File: config.mk
export PLATFORM = asap7
export DESIGN_NAME = date_set_ctrl
export DESIGN_NICKNAME = d
export VERILOG_FILES = /design/src/rtl/date_set_ctrl.sv
export SDC_FILE = /design/constraint.sdc
export NUM_CORES = 1
export LEC_CHECK = 0
export ABC_AREA = 1
export BUFFER_PORTS_ARGS = -buffer_cell BUFx2_ASAP7_75t_R
export CAP_MARGIN = 5
export CORE_MARGIN = 1
export CORE_UTILIZATION = 65
export CORNER = BC
export DETAILED_ROUTE_END_ITERATION = 8
export GPL_ROUTABILITY_DRIVEN = 0
export PLACE_DENSITY = 0.88
export SYNTH_ARGS = -nofsm -noshare
export SYNTH_HDL_FRONTEND = slang
export SYNTH_SLANG_ARGS = --single-unit
File: constraint.sdc
# times in ps, capacitances in fF
create_clock -name clk -period 760 [get_ports clk]
set_input_delay 114 -clock clk [delete_from_list [all_inputs] [get_ports clk]]
set_output_delay 114 -clock clk [all_outputs]
set_load 5 [all_outputs]
File: src/rtl/date_set_ctrl.sv
// Key-driven date editor: shadows year/month/day in BCD, commits with a one-cycle dateSetMod strobe.
// Optional build macro EDIT_TIMEOUT_EN adds an auto-abort after TIMEOUT_BLINKS idle blink half-periods.
module date_set_ctrl #(
    parameter int BLINK_HALF     = 25000000,
    parameter int TIMEOUT_BLINKS = 20
) (
    input  logic       clk,
    input  logic       rst_n,
    input  logic       key_mode,
    input  logic       key_next,
    input  logic       key_up,
    input  logic       key_down,
    input  logic [3:0] year3,
    input  logic [3:0] year2,
    input  logic [3:0] year1,
    input  logic [3:0] year0,
    input  logic [3:0] month1,
    input  logic [3:0] month0,
    input  logic [3:0] day1,
    input  logic [3:0] day0,
    output logic [3:0] year_set3,
    output logic [3:0] year_set2,
    output logic [3:0] year_set1,
    output logic [3:0] year_set0,
    output logic [3:0] month_set1,
    output logic [3:0] month_set0,
    output logic [3:0] day_set1,
    output logic [3:0] day_set0,
    output logic       dateSetMod,
    output logic       editing,
    output logic [1:0] edit_field,
    output logic       blink
);

    if (BLINK_HALF < 1 || TIMEOUT_BLINKS < 1) begin : g_param_check
        $error("date_set_ctrl: BLINK_HALF and TIMEOUT_BLINKS must be at least 1");
    end

    typedef enum logic [2:0] {IDLE, EDIT_YEAR, EDIT_MONTH, EDIT_DAY, COMMIT} state_t;

    localparam logic [1:0] FIELD_NONE  = 2'd0;
    localparam logic [1:0] FIELD_YEAR  = 2'd1;
    localparam logic [1:0] FIELD_MONTH = 2'd2;
    localparam logic [1:0] FIELD_DAY   = 2'd3;

    localparam int            BW         = (BLINK_HALF > 1) ? $clog2(BLINK_HALF) : 1;
    localparam logic [BW-1:0] BLINK_LAST = BW'(BLINK_HALF - 1);

    state_t        state;
    logic [15:0]   year_sh;
    logic [7:0]    month_sh;
    logic [7:0]    day_sh;
    logic [BW-1:0] blink_cnt;
    logic [31:0]   stepped;
    logic          any_key;

`ifdef EDIT_TIMEOUT_EN
    localparam int            TW        = (TIMEOUT_BLINKS > 1) ? $clog2(TIMEOUT_BLINKS) : 1;
    localparam logic [TW-1:0] TOUT_LAST = TW'(TIMEOUT_BLINKS - 1);
    logic [TW-1:0] tout_cnt;
`endif

    // Leap test straight on BCD: 10*t+u is divisible by 4 iff u is even and u[1] equals t[0].
    function automatic logic is_leap(input logic [15:0] y);
        if (y[7:0] != 8'h00) return (y[0] == 1'b0) && (y[1] == y[4]);
        else                 return (y[8] == 1'b0) && (y[9] == y[12]);
    endfunction

    function automatic logic [7:0] max_day(input logic [7:0] m, input logic leap);
        case (m)
            8'h02:                      return leap ? 8'h29 : 8'h28;
            8'h04, 8'h06, 8'h09, 8'h11: return 8'h30;
            default:                    return 8'h31;
        endcase
    endfunction

    function automatic logic [7:0] clamp_day(input logic [7:0] d, input logic [7:0] mx);
        return (d > mx) ? mx : d;
    endfunction

    function automatic logic [15:0] year_inc(input logic [15:0] y);
        logic [15:0] r;
        logic        carry;
        r     = y;
        carry = 1'b1;
        for (int i = 0; i < 4; i++) begin
            if (carry) begin
                if (r[4*i +: 4] == 4'd9) r[4*i +: 4] = 4'd0;
                else begin
                    r[4*i +: 4] = r[4*i +: 4] + 4'd1;
                    carry       = 1'b0;
                end
            end
        end
        return r;
    endfunction

    function automatic logic [15:0] year_dec(input logic [15:0] y);
        logic [15:0] r;
        logic        borrow;
        r      = y;
        borrow = 1'b1;
        for (int i = 0; i < 4; i++) begin
            if (borrow) begin
                if (r[4*i +: 4] == 4'd0) r[4*i +: 4] = 4'd9;
                else begin
                    r[4*i +: 4] = r[4*i +: 4] - 4'd1;
                    borrow      = 1'b0;
                end
            end
        end
        return r;
    endfunction

    function automatic logic [7:0] month_inc(input logic [7:0] m);
        if (m == 8'h12)           return 8'h01;
        else if (m[3:0] == 4'd9)  return 8'h10;
        else                      return {m[7:4], m[3:0] + 4'd1};
    endfunction

    function automatic logic [7:0] month_dec(input logic [7:0] m);
        if (m == 8'h01)           return 8'h12;
        else if (m == 8'h10)      return 8'h09;
        else                      return {m[7:4], m[3:0] - 4'd1};
    endfunction

    function automatic logic [7:0] day_inc(input logic [7:0] d, input logic [7:0] mx);
        if (d >= mx)              return 8'h01;
        else if (d[3:0] == 4'd9)  return {d[7:4] + 4'd1, 4'd0};
        else                      return {d[7:4], d[3:0] + 4'd1};
    endfunction

    function automatic logic [7:0] day_dec(input logic [7:0] d, input logic [7:0] mx);
        if (d <= 8'h01)           return mx;
        else if (d[3:0] == 4'd0)  return {d[7:4] - 4'd1, 4'd9};
        else                      return {d[7:4], d[3:0] - 4'd1};
    endfunction

    // Year/month changes re-clamp the day against the new month length in the same update.
    function automatic logic [31:0] edit_date(input state_t st, input logic up,
                                              input logic [15:0] y, input logic [7:0] m,
                                              input logic [7:0] d);
        logic [15:0] ny;
        logic [7:0]  nm;
        logic [7:0]  nd;
        ny = y;
        nm = m;
        nd = d;
        case (st)
            EDIT_YEAR: begin
                ny = up ? year_inc(y) : year_dec(y);
                nd = clamp_day(d, max_day(m, is_leap(ny)));
            end
            EDIT_MONTH: begin
                nm = up ? month_inc(m) : month_dec(m);
                nd = clamp_day(d, max_day(nm, is_leap(y)));
            end
            EDIT_DAY: begin
                nd = up ? day_inc(d, max_day(m, is_leap(y))) : day_dec(d, max_day(m, is_leap(y)));
            end
            default: ;
        endcase
        return {ny, nm, nd};
    endfunction

    always_comb begin
        stepped = edit_date(state, key_up, year_sh, month_sh, day_sh);
        any_key = key_mode | key_next | key_up | key_down;
    end

    always_ff @(posedge clk or negedge rst_n) begin
        if (!rst_n) begin
            state      <= IDLE;
            year_sh    <= 16'h2019;
            month_sh   <= 8'h01;
            day_sh     <= 8'h01;
            dateSetMod <= 1'b0;
            editing    <= 1'b0;
            edit_field <= FIELD_NONE;
            blink      <= 1'b0;
            blink_cnt  <= '0;
`ifdef EDIT_TIMEOUT_EN
            tout_cnt   <= '0;
`endif
        end else begin
            dateSetMod <= 1'b0;
            case (state)
                IDLE: begin
                    if (key_mode) begin
                        year_sh    <= {year3, year2, year1, year0};
                        month_sh   <= {month1, month0};
                        day_sh     <= {day1, day0};
                        state      <= EDIT_YEAR;
                        editing    <= 1'b1;
                        edit_field <= FIELD_YEAR;
                        blink      <= 1'b0;
                        blink_cnt  <= '0;
`ifdef EDIT_TIMEOUT_EN
                        tout_cnt   <= '0;
`endif
                    end
                end
                EDIT_YEAR, EDIT_MONTH, EDIT_DAY: begin
                    if (any_key) begin
                        blink     <= 1'b0;
                        blink_cnt <= '0;
`ifdef EDIT_TIMEOUT_EN
                        tout_cnt  <= '0;
`endif
                    end else if (blink_cnt == BLINK_LAST) begin
                        blink_cnt <= '0;
                        blink     <= ~blink;
`ifdef EDIT_TIMEOUT_EN
                        // The final half-period ends the session silently; the shadow keeps its edits.
                        if (tout_cnt == TOUT_LAST) begin
                            state      <= IDLE;
                            editing    <= 1'b0;
                            edit_field <= FIELD_NONE;
                            blink      <= 1'b0;
                            tout_cnt   <= '0;
                        end else begin
                            tout_cnt <= tout_cnt + TW'(1);
                        end
`endif
                    end else begin
                        blink_cnt <= blink_cnt + BW'(1);
                    end

                    if (key_mode) begin
                        state      <= COMMIT;
                        dateSetMod <= 1'b1;
                        editing    <= 1'b0;
                        edit_field <= FIELD_NONE;
                    end else if (key_next) begin
                        if (state == EDIT_YEAR) begin
                            state      <= EDIT_MONTH;
                            edit_field <= FIELD_MONTH;
                        end else if (state == EDIT_MONTH) begin
                            state      <= EDIT_DAY;
                            edit_field <= FIELD_DAY;
                        end else begin
                            state      <= EDIT_YEAR;
                            edit_field <= FIELD_YEAR;
                        end
                    end else if (key_up || key_down) begin
                        {year_sh, month_sh, day_sh} <= stepped;
                    end
                end
                COMMIT:  state <= IDLE;
                default: state <= IDLE;
            endcase
        end
    end

    assign {year_set3, year_set2, year_set1, year_set0} = year_sh;
    assign {month_set1, month_set0}                     = month_sh;
    assign {day_set1, day_set0}                         = day_sh;

endmodule
-- Word level (Yosys, flattened, before mapping)
Cells that the tools add are included.
- reductions and logical operators: 28
- mux-type cells: 109
- order comparisons: 4
- add/subtract/negate cells: 15
- bitwise gates (word level): 8
- equality and inequality tests: 45
- operators by type and width (operator ; number):
    $mux W8 ; 26
    $mux W16 ; 6
    $mux W4 ; 22
    $mux W25 ; 3
    $pmux W25 S2 ; 1
    $eq A8 B3 Y1 const B ; 4
    $eq A8 B5 Y1 const B ; 4
    $pmux W16 S2 ; 1
    $pmux W8 S2 ; 2
    $mux W1 ; 30
    $pmux W5 S2 ; 3
    $add A4 B1 Y4 const B ; 7
    $sub A4 B1 Y4 const B ; 7
    $add A25 B1 Y25 const B ; 1
    $eq A25 B25 Y1 const B ; 1
    $eq A4 B4 Y1 const B ; 6
    $pmux W8 S3 ; 1
    $reduce_and A8 Y1 ; 3
    $logic_not A4 Y1 ; 5
    $eq A8 B2 Y1 const B ; 2
    $eq A8 B4 Y1 const B ; 2
    $gt A8 B8 Y1 ; 2
    $reduce_bool A8 Y1 ; 2
    $mux W2 ; 7
    27 further kinds ; 61
- logic and storage cells: 221
- flip-flop bits (word level): 65

-- Depth between registers and ports, before layout
Gate-level depths: netlist of the first run.
- depth in word-level cells: 24
- gate-level depth with buffers: 20

-- Worst setup path before layout of the first run
OpenSTA, ideal clock, no wires.
- kind: input-to-reg
- start: input port key_up
- end: register day_sh[5]
- setup time: 15.0 ps
- cell stages on the path: 17
- arrival time: 346.2 ps
- setup slack: 398.8 ps
- cells stage by stage: INVx1 BUFx6f NOR3x1 NAND2x1 INVx1 OAI21x1 NOR2x1 OAI21x1 AOI21x1 AOI21x1 OAI21x1 NAND2x1 AOI21x1 OAI21x1 BUFx3 NAND3x1 NAND2x2
- cells in the longest elaborated chain, start to end: 11
- elaborated cells between the ends (all ways): 37
- ends and longest elaborated chain (element ; RTL line ; RTL):
    start, declared ; 11 ; input logic key_up,
    $mux W16 ; 151 ; ny = up ? year_inc(y) : year_dec(y);
    $eq A1 B1 Y1 (tied with other cells) ; 66 ; else return (y[8] == 1'b0) && (y[9] == y[12]);
    $logic_and A1 B1 Y1, on equally long branches ; 66, 65 ;
    $mux W1 ; 65 ; if (y[7:0] != 8'h00) return (y[0] == 1'b0) && (y[1] == y[4]);
    $mux W1 ; 149 ; case (st)
    $mux W1 ; 71 ; 8'h02: return leap ? 8'h29 : 8'h28;
    $pmux W5 S2 ; 70 ; case (m)
    $mux W8 ; 149 ;
    $gt A8 B8 Y1 ; 78 ; return (d > mx) ? mx : d;
    $ne A3 B3 Y1 (no line) ; n/a ;
    $reduce_and A10 Y1 (no line) ; n/a ;
    end signal, assigned ; 192 ; day_sh <= {day1, day0};
    end signal, assigned ; 246 ; {year_sh, month_sh, day_sh} <= stepped;
    end, declared ; 52 ; logic [7:0] day_sh;
Several ways; a longest one is shown, not always the timed one. The select of a mux whose other input is x is not followed.
A chain may end at the register's enable or synchronous reset.

-- Worst setup path in the final report of the first run
- start: input port key_up
- end: register day_sh[3]
- cells in the longest elaborated chain, start to end: 11
- elaborated cells between the ends (all ways): 36
- ends and longest elaborated chain (element ; RTL line):
    $mux W16 / $mux W8 (equally long branches) ; 151, 155
    $eq A1 B1 Y1 (tied with other cells) ; 66
    $logic_and A1 B1 Y1 (tied with other cells) ; 66
    $mux W1 / $pmux W5 S2 (equally long branches) ; 65, 70
    $mux W1 / $mux W8 (equally long branches) ; 149
    $mux W1 / $mux W8 (equally long branches) ; 71, 78
    $pmux W5 S2 / $pmux W8 S3 (equally long branches) ; 70, 149
    $mux W8, on equally long branches ; 149, 245
    $gt A8 B8 Y1 / $mux W8 (equally long branches) ; 78, 234
    $ne A3 B3 Y1 (no line) / $mux W8 (equally long branches) ; n/a
    $reduce_and A8 Y1 (no line) / $pmux W8 S2 (equally long branches) ; n/a
Several ways; a longest one is shown, not always the timed one. The select of a mux whose other input is x is not followed.

==> results of run 1 <==
## synthesized netlist by cell type, types with 16 or more instances
master       number  share of area
AND3x1           42          0.039
INVx1           113          0.053
NOR2x1           87          0.081
OAI21x1          52          0.065
OA21x2           37          0.040
INVx2            17          0.011
NAND2x2          19          0.030
BUFx2            16          0.012
DFFASRHQNx1      65           0.26
AND2x2           39          0.037
XOR2x2           17          0.029
AOI21x1          33          0.041
AO21x1           68          0.064
NAND2x1          77          0.072
NAND3x1          20          0.034
## placed cells by master, fill, tap and decap left out, drive strengths merged, types with 3 or more instances in the layout
| master | instances |
|---|---|
| OAI21 | 52 |
| OAI22 | 7 |
| AOI21 | 33 |
| OR4 | 4 |
| AND5 | 3 |
| AND4 | 6 |
| DFFASRHQN | 65 |
| BUF | 86 |
| NAND2 | 96 |
| NAND3 | 20 |
| AO221 | 4 |
| AO21 | 68 |
| AND2 | 39 |
| AO22 | 4 |
| INV | 139 |
| NOR3 | 5 |
| NOR2 | 96 |
| TIEHI | 65 |
| AND3 | 42 |
| XOR2 | 18 |
| OA21 | 37 |
| AO32 | 7 |
| AOI211 | 4 |
| OA211 | 7 |
## layer usage
layer	track usage	vias up	share of wire	routed length [um]
M1	-	2764	-	-
M2	0.272	3783	0.35	643
M3	0.244	480	0.50	912
M4	0.0288	52	0.12	219
M5	0.0320	0	0.026	47
M6	0	0	0	0
M7	0	-	0	0
## worst max-delay path, cell delays in order
cell     delay, ps
BUFx2           39
INVx1           97
NOR3x1          45
NAND2x1         33
INVx1           15
OAI21x1         15
NOR2x1          10
OAI21x1         14
AOI21x1         11
AOI21x1         10
OAI21x1         16
NAND2x1         14
AOI21x1         11
OAI21x1         39
NAND3x1         18
NAND2x2         10
## cell families (layout without fill, tap and decap cells)
group,after synthesis,in the layout,share of synthesized area
XOR/XNOR,20,20,0.0345
AO/OA/AOI/OAI,228,228,0.266
buffers and inverters,164,226,0.100
flip-flops,65,65,0.264
other,1,65,0.000468
AND/OR/NAND/NOR,314,314,0.335
## area by class of cell
| class | count | area, sq um |
|---|---|---|
| clock buffer | 10 | 1.15 |
| clock inverter | 6 | 0.816 |
| fill | 774 | 38.5 |
| inverter | 134 | 6.31 |
| multi-input combinational | 562 | 59.4 |
| sequential | 65 | 24.6 |
| tap | 88 | 2.57 |
| tie | 65 | 2.84 |
| timing repair buffer | 76 | 5.57 |
## power groups by stage
stage / clock (mW) / sequential, mW / combinational, mW
final: 0.100 / 0.234 / 0.864
after global routing: 0.106 / 0.237 / 0.901
after CTS: 0.101 / 0.233 / 0.865
after detailed placement: 0 / 0.236 / 0.863
after global placement: 0 / 0.235 / 0.855
after floorplan: 0 / 0.195 / 0.821
## worst max-delay path by stage
| stage | from | slack [ps] | endpoint | cells past startpoint |
|---|---|---|---|---|
| after global placement | key_up | 228 | day_sh[6] | 16 |
| after floorplan | key_up | 399 | day_sh[5] | 17 |
| final | key_up | 265 | day_sh[3] | 16 |
| after global routing | key_up | 251 | day_sh[3] | 16 |
| after CTS | key_up | 272 | day_sh[6] | 16 |
| after detailed placement | key_up | 223 | day_sh[6] | 16 |
## registers in the layout (all words and copies together) (netlist names)
signal and cells:
dateSetMod 1, state 3, blink 1, day_sh 8, editing 1, blink_cnt 25
month_sh 8, year_sh 16, edit_field 2
## per-stage QoR
stage                util  power, mW  setup slack, ps  instance area (sq um)  hold WS, ps
floorplan               -       1.02              399                   96.3         37.9
global placement    0.715       1.09              228                    101         39.4
detailed placement  0.715       1.10              223                    101         39.7
CTS                 0.729       1.20              272                    103         39.8
global route        0.729       1.24              251                    103         41.8
finish              0.729       1.20              265                    103         39.8
==> impl_metrics.ini, run 1 <==
[status]
outcome = finished clean

[placed_design]
dp.cells = 990
hpwl_um = 1430
port_buffers = 74

[clocking]
cts_sinks = 65
clk_pin_slew_ps = 20
cts-buffers-inserted = 9
post_cts_resized = 0
cts.path.max_buffers = 2
htree_levels = 3
root_buffer = BUFx4
hold_buffers = 0
cts_setup_buffers = 0
clkLatencyLatePin_ps = 49
cts_tree = done

[power_and_ir_drop]
sequentialPowerShare = 0.195
switchingPower_mw = 0.658
switching_share = 0.549
clkPwrFrac = 0.084
ir_drop_mv = 2.54
power.internal_mw = 0.540
power_frac_comb = 0.721
power.density_nw_per_um2 = 11600
power_leakage_nw = 53.9

[setup_path]
crit_path_max_fanout = 22
r2r-start = state[0]
reg2reg_depth = 11
crit_required_ps = 794
cp_data_arrival_time_ps = 529
endpoint_kind = register
path_class = input port to register
r2r-end = blink_cnt[16]
start_kind = input port
r2r_setup_slack_ps = 317

[synth]
synth.distinct_cells = 42
synth_seq_area_share = 0.264
ys_ff_latch = 65
synth.avg_cell_area_sq_um = 0.118
synth_ff_type = DFFASRHQNx1
synth_area_sq_um = 93.5
yosysWarnings = 1
synthCells = 792
ys_async_sr_fraction = 1.00

[route]
drc = 0
postRouteAntennaNets = 0
firstDrtPassIters = 4
wirelength_um = 1820
viasPerCell = 7.04
vias = 7079
routedWlPerCell_um = 1.81
drtIter0Drc = 125

[global_routing]
grt_max_degree = 35
grt_pass1_vias = 6552
grt_overflow = 0
grt_pass1_wl_um = 3010
grt.total_usage = 0.119

[sta]
rsz0062_at_grt = false
max-slew-margin-rel = 0.355
slew_viol_final = 0
fmax_mhz = 2020
hold_violations = 0
finalSetupViolations = 0
fin_crit_sh = 0.652
clock_skew_ps = 3.39
tns_ps = 0
worst_slew_pin_slew_ps = 207
period_needed_ps = 495

[floorplanning]
io_pins = 75
die_height_um = 14.0
start_util = 0.659
row_count = 44
die_w_um = 14.0
coreArea_sq_um = 142
dieArea_sq_um = 196

[cells_and_area]
nets = 951
diodes = 0
synthToLayoutAreaGrowth_pct = 10.5
final_cells = 1006
drive_gt1_frac = 0.270

[hold_path]
whs_path_depth = 1
hold_path_class = register to register
hold_path.startpoint = blink_cnt[22]
holdPathEnd = blink_cnt[22]

[run]
cap_violations = 0
Note: power is estimated with default switching activity, not from simulation.
==> run 2: changes to the inputs <==
--- a/config.mk
+++ b/config.mk
@@ -9,11 +9,11 @@
 export BUFFER_PORTS_ARGS = -buffer_cell BUFx2_ASAP7_75t_R
 export CAP_MARGIN = 5
 export CORE_MARGIN = 1
-export CORE_UTILIZATION = 65
+export CORE_UTILIZATION = 55
 export CORNER = BC
 export DETAILED_ROUTE_END_ITERATION = 8
 export GPL_ROUTABILITY_DRIVEN = 0
-export PLACE_DENSITY = 0.88
+export PLACE_DENSITY = 0.8
 export SYNTH_ARGS = -nofsm -noshare
 export SYNTH_HDL_FRONTEND = slang
 export SYNTH_SLANG_ARGS = --single-unit
==> constraint.sdc (replaced) <==
# times in ps, capacitances in fF
create_clock -name clk -period 425 [get_ports clk]
set_input_delay 63.75 -clock clk [delete_from_list [all_inputs] [get_ports clk]]
set_output_delay 63.75 -clock clk [all_outputs]
set_load 5 [all_outputs]
==> impl_metrics.ini, run 2 (synthesis gave the netlist of run 1 again) <==
[power_and_ir_drop]
power_frac_comb = 0.726
power.density_nw_per_um2 = 20600
switchingPower_mw = 1.18
power_leakage_nw = 54.1
ir_drop_mv = 4.48
power.internal_mw = 0.952
switching_share = 0.554
sequentialPowerShare = 0.196
clkPwrFrac = 0.078

[clocking]
cts_sinks = 65
root_buffer = BUFx4
cts_setup_buffers = 0
cts-buffers-inserted = 9
clkLatencyLatePin_ps = 49
htree_levels = 3
cts_tree = done
post_cts_resized = 0
hold_buffers = 0
clk_pin_slew_ps = 20
cts.path.max_buffers = 2

[sta]
tns_ps = 0
rsz0062_at_grt = false
fmax_mhz = 2720
worst_slew_pin_slew_ps = 181
max-slew-margin-rel = 0.433
clock_skew_ps = 3.61
period_needed_ps = 368
slew_viol_final = 0
hold_violations = 0
fin_crit_sh = 0.867
finalSetupViolations = 0

[floorplanning]
die_w_um = 15.0
start_util = 0.568
dieArea_sq_um = 226
die_height_um = 15.0
coreArea_sq_um = 164
io_pins = 75
row_count = 47

[setup_path]
start_kind = register
crit_path_max_incr_delay_ps = 70
cp_data_arrival_time_ps = 402
cp_top_family = simple AND/OR/NAND/NOR gates
crit_path_max_fanout = 8
endpoint_kind = register
crit_top_cell = OAI21x1
crit_required_ps = 459
cp_slowest_cell = DFFASRHQNx1
cp_num_buf_inv = 2
worstPathCellList = NOR2x1 -> INVx1 -> NOR3x1 -> NAND2x1 -> INVx1 -> OAI21x1 -> NOR2x1 -> OAI21x1 -> AOI21x1 -> AOI21x1 -> OAI21x1 -> NAND2x1 -> AOI21x1 -> OAI21x1 -> NAND3x1 -> NAND2x2
path_class = register to register

[cells_and_area]
layout_commonest_cell = INVx1
drive_gt1_frac = 0.273
synthToLayoutAreaGrowth_pct = 11.0
area.sequential_sq_um = 24.6
largest_reg_flops = 25
final_cell_mix = INVx1 (113), NOR2x1 (87), NAND2x1 (77), BUFx2 (74), AO21x1 (68)
multiInputGateArea_sq_um = 59.4
final_cells = 1016
fill_cells = 969
top_regs = blink_cnt: 25 flops, year_sh: 16 flops
largest-register = blink_cnt
diodes = 0
nets = 955

[global_routing]
grt.total_usage = 0.103
grt_overflow = 0
grt_max_degree = 47
grt_pass1_wl_um = 3050
grt_pass1_vias = 6569

[status]
outcome = finished clean

[placed_design]
port_buffers = 74
hpwl_um = 1480
dp.cells = 1000

[route]
routedWlPerCell_um = 1.85
wirelength_um = 1880
drc = 0
firstDrtPassIters = 3
postRouteAntennaNets = 0
viasPerCell = 7.02
drtIter0Drc = 162
vias = 7128

[run]
cap_violations = 0

[hold_path]
hold_path_class = input port to register
run 2: layout make-up:
type,instances,area share
Sequential cell,65,0.237
Timing Repair Buffer,80,0.0582
Tie cell,65,0.0274
Clock buffer,9,0.00885
Inverter,134,0.0608
Clock inverter,7,0.00843
Tap cell,94,0.0264
Multi-Input combinational cell,562,0.572
run 2: metal layers:
layer / vias up / track usage / routed length, um
M7: - / 0 / 0
M6: 0 / 0 / 0
M5: 0 / 0.0248 / 45
M4: 49 / 0.0252 / 187
M3: 441 / 0.214 / 956
M2: 3865 / 0.237 / 692
M1: 2773 / - / -
run 2: worst reg2reg max path, stage delays in order, from the launching register on:
cell         delay (ps)
DFFASRHQNx1          70
NOR2x1               28
INVx1                17
NOR3x1               18
NAND2x1              30
INVx1                16
OAI21x1              15
NOR2x1               11
OAI21x1              14
AOI21x1              11
AOI21x1              11
OAI21x1              17
NAND2x1              15
AOI21x1              11
OAI21x1              40
NAND3x1              20
NAND2x2              10
run 2: metrics by stage:
step           worst slack, ps   util  hold slack, ps  cell area (sq um)  total power, mW
6_report                  56.7  0.631            26.5                104             2.13
5_1_grt                   42.0  0.631            24.5                104             2.22
4_1_cts                   58.5  0.631            25.3                104             2.14
3_5_place_dp              42.9  0.620            39.4                102             1.97
3_3_place_gp              49.9  0.620            39.2                102             1.96
2_1_floorplan              111      -            37.9               96.3             1.82
run 2: final timing paths:
path,from,endpoint,slack [ps],cells after the start
min in group asynchronous,rst_n,year_sh[9],39,1
hold reg to reg,blink_cnt[5],blink_cnt[5],39,1
setup / recovery,year_sh[0],day_sh[5],57,16
setup reg to reg,year_sh[0],day_sh[5],57,16
max in group asynchronous,rst_n,blink_cnt[9],296,2
hold / removal,year1[1],year_sh[5],27,3
run 2: power groups by stage:
stage	logic [mW]	registers, mW	clock network [mW]
floorplan	1.47	0.349	0
finish	1.55	0.418	0.167
detailed placement	1.55	0.422	0
global placement	1.54	0.422	0
global route	1.62	0.425	0.176
CTS	1.55	0.417	0.169
==> run 3: changes to the inputs <==
--- a/config.mk
+++ b/config.mk
@@ -8,12 +8,11 @@
 export ABC_AREA = 1
 export BUFFER_PORTS_ARGS = -buffer_cell BUFx2_ASAP7_75t_R
 export CAP_MARGIN = 5
-export CORE_MARGIN = 1
 export CORE_UTILIZATION = 55
 export CORNER = BC
 export DETAILED_ROUTE_END_ITERATION = 8
 export GPL_ROUTABILITY_DRIVEN = 0
-export PLACE_DENSITY = 0.8
+export PLACE_DENSITY = 0.92
 export SYNTH_ARGS = -nofsm -noshare
 export SYNTH_HDL_FRONTEND = slang
 export SYNTH_SLANG_ARGS = --single-unit
==> impl_metrics.ini, run 3 (synthesis gave the netlist of run 1 again) <==
[cells_and_area]
largest_reg_flops = 25
layout_commonest_cell = INVx1
final_cells = 1018
top_regs = blink_cnt: 25 flops, year_sh: 16 flops
largest-register = blink_cnt
drive_gt1_frac = 0.275
synthToLayoutAreaGrowth_pct = 11.2
final_cell_mix = INVx1 (113), NOR2x1 (87), NAND2x1 (77), BUFx2 (74), AO21x1 (68)
nets = 957
diodes = 0

[setup_path]
worstPathCellList = NAND2x2 -> NOR2x2 -> INVx2 -> NOR2x2 -> OAI21x1 -> NOR2x1 -> NAND2x1 -> NOR2x2 -> AOI21x1 -> NAND2x1 -> NOR2x1 -> NAND2x1 -> AOI21x1 -> NOR2x2 -> NAND2x2 -> OAI21x1 -> NAND2x2
crit_path_max_fanout = 8
cp_num_buf_inv = 1
cp_data_arrival_time_ps = 401
cp_slowest_cell = DFFASRHQNx1
r2r_setup_slack_ps = 59
crit_required_ps = 460
endpoint_kind = register
cp_top_family = simple AND/OR/NAND/NOR gates
crit_path_max_incr_delay_ps = 81
start_kind = register
path_class = register to register
crit_top_cell = NOR2x2

[run]
cap_violations = 0

[clocking]
cts_setup_buffers = 0
hold_buffers = 0
cts_sinks = 65
clkLatencyLatePin_ps = 49
post_cts_resized = 0
cts-buffers-inserted = 9
clk_pin_slew_ps = 18
cts_tree = done
root_buffer = BUFx4
htree_levels = 3
cts.path.max_buffers = 2

[floorplanning]
row_count = 47
coreArea_sq_um = 164
io_pins = 75
dieArea_sq_um = 226
die_height_um = 15.0
start_util = 0.568
die_w_um = 15.0

[sta]
holdWs_ps = 26.8
fmax_mhz = 2740
slew_viol_final = 0
finalSetupViolations = 0
worst_slack_ps = 59.4
worst_slew_pin_slew_ps = 194
tns_ps = 0
rsz0062_at_grt = false
hold_violations = 0
clock_skew_ps = 3.31
max-slew-margin-rel = 0.393
fin_crit_sh = 0.860
period_needed_ps = 366

[power_and_ir_drop]
ir_drop_mv = 5.22
power_frac_comb = 0.723
p_total_mw = 2.15
clkPwrFrac = 0.083
switchingPower_mw = 1.18
power.density_nw_per_um2 = 20600
power.internal_mw = 0.965
switching_share = 0.550
sequentialPowerShare = 0.194
power_leakage_nw = 54.3

[global_routing]
grt_max_degree = 53
grt_pass1_vias = 6577
grt_overflow = 0
grt_pass1_wl_um = 3040
grt.total_usage = 0.102

[hold_path]
hold_path_class = input port to register

[route]
drc = 0
postRouteAntennaNets = 0
wl_m3_um = 920
viasPerCell = 6.99
firstDrtPassIters = 4
vias = 7117
wirelength_um = 1850
wl_m2_um = 659
drtIter0Drc = 155
routedWlPerCell_um = 1.82
dr_wl_m4_um = 223

[placed_design]
dp.cells = 1002
port_buffers = 74
hpwl_um = 1470
place_ws_ps = 64.0

[status]
outcome = finished clean
==> run 3: layout make-up <==
type | instances | area [sq um]
Tie cell | 65 | 2.84
Timing Repair Buffer | 82 | 6.09
Inverter | 134 | 6.31
Clock inverter | 6 | 0.787
Sequential cell | 65 | 24.6
Tap cell | 94 | 2.74
Fill cell | 837 | 60.5
Clock buffer | 10 | 1.15
Multi-Input combinational cell | 562 | 59.4
==> run 3: through the flow <==
step	area, sq um	utilization
4_1_cts	104	0.632
6_report	104	0.632
3_3_place_gp	102	0.620
3_5_place_dp	102	0.620
2_1_floorplan	96.3	-
5_1_grt	104	0.632
==> run 3: path summary, 6_finish.rpt <==
kind                                    start       endpoint  cells after the start
worst max-delay path              month_sh[0]      day_sh[6]                     17
worst min-delay path                month1[0]    month_sh[4]                      3
worst max register to register    month_sh[0]      day_sh[6]                     17
worst min register to register  blink_cnt[22]  blink_cnt[22]                      1
max in group asynchronous               rst_n     year_sh[4]                      1
min in group asynchronous               rst_n  blink_cnt[22]                      1
==> run 3: tightest hold or removal path, cell delays in order <==
cell and delay (ps):
BUFx2 11, NOR2x1 7, OAI22x1 6
==> run 3: power by group through the flow <==
stage | combinational, mW | clock [mW] | sequential (mW)
after floorplan | 1.47 | 0 | 0.349
after global placement | 1.53 | 0 | 0.420
after detailed placement | 1.54 | 0 | 0.421
after CTS | 1.55 | 0.179 | 0.416
after global routing | 1.62 | 0.187 | 0.423
final | 1.55 | 0.178 | 0.417
==> run 3: metal layers <==
layer	share of wire	up-vias	track usage
M3	0.50	490	0.209
M2	0.36	3793	0.233
M1	-	2776	-
M6	0	0	0
M4	0.12	58	0.0303
M5	0.024	0	0.0221
M7	0	-	0
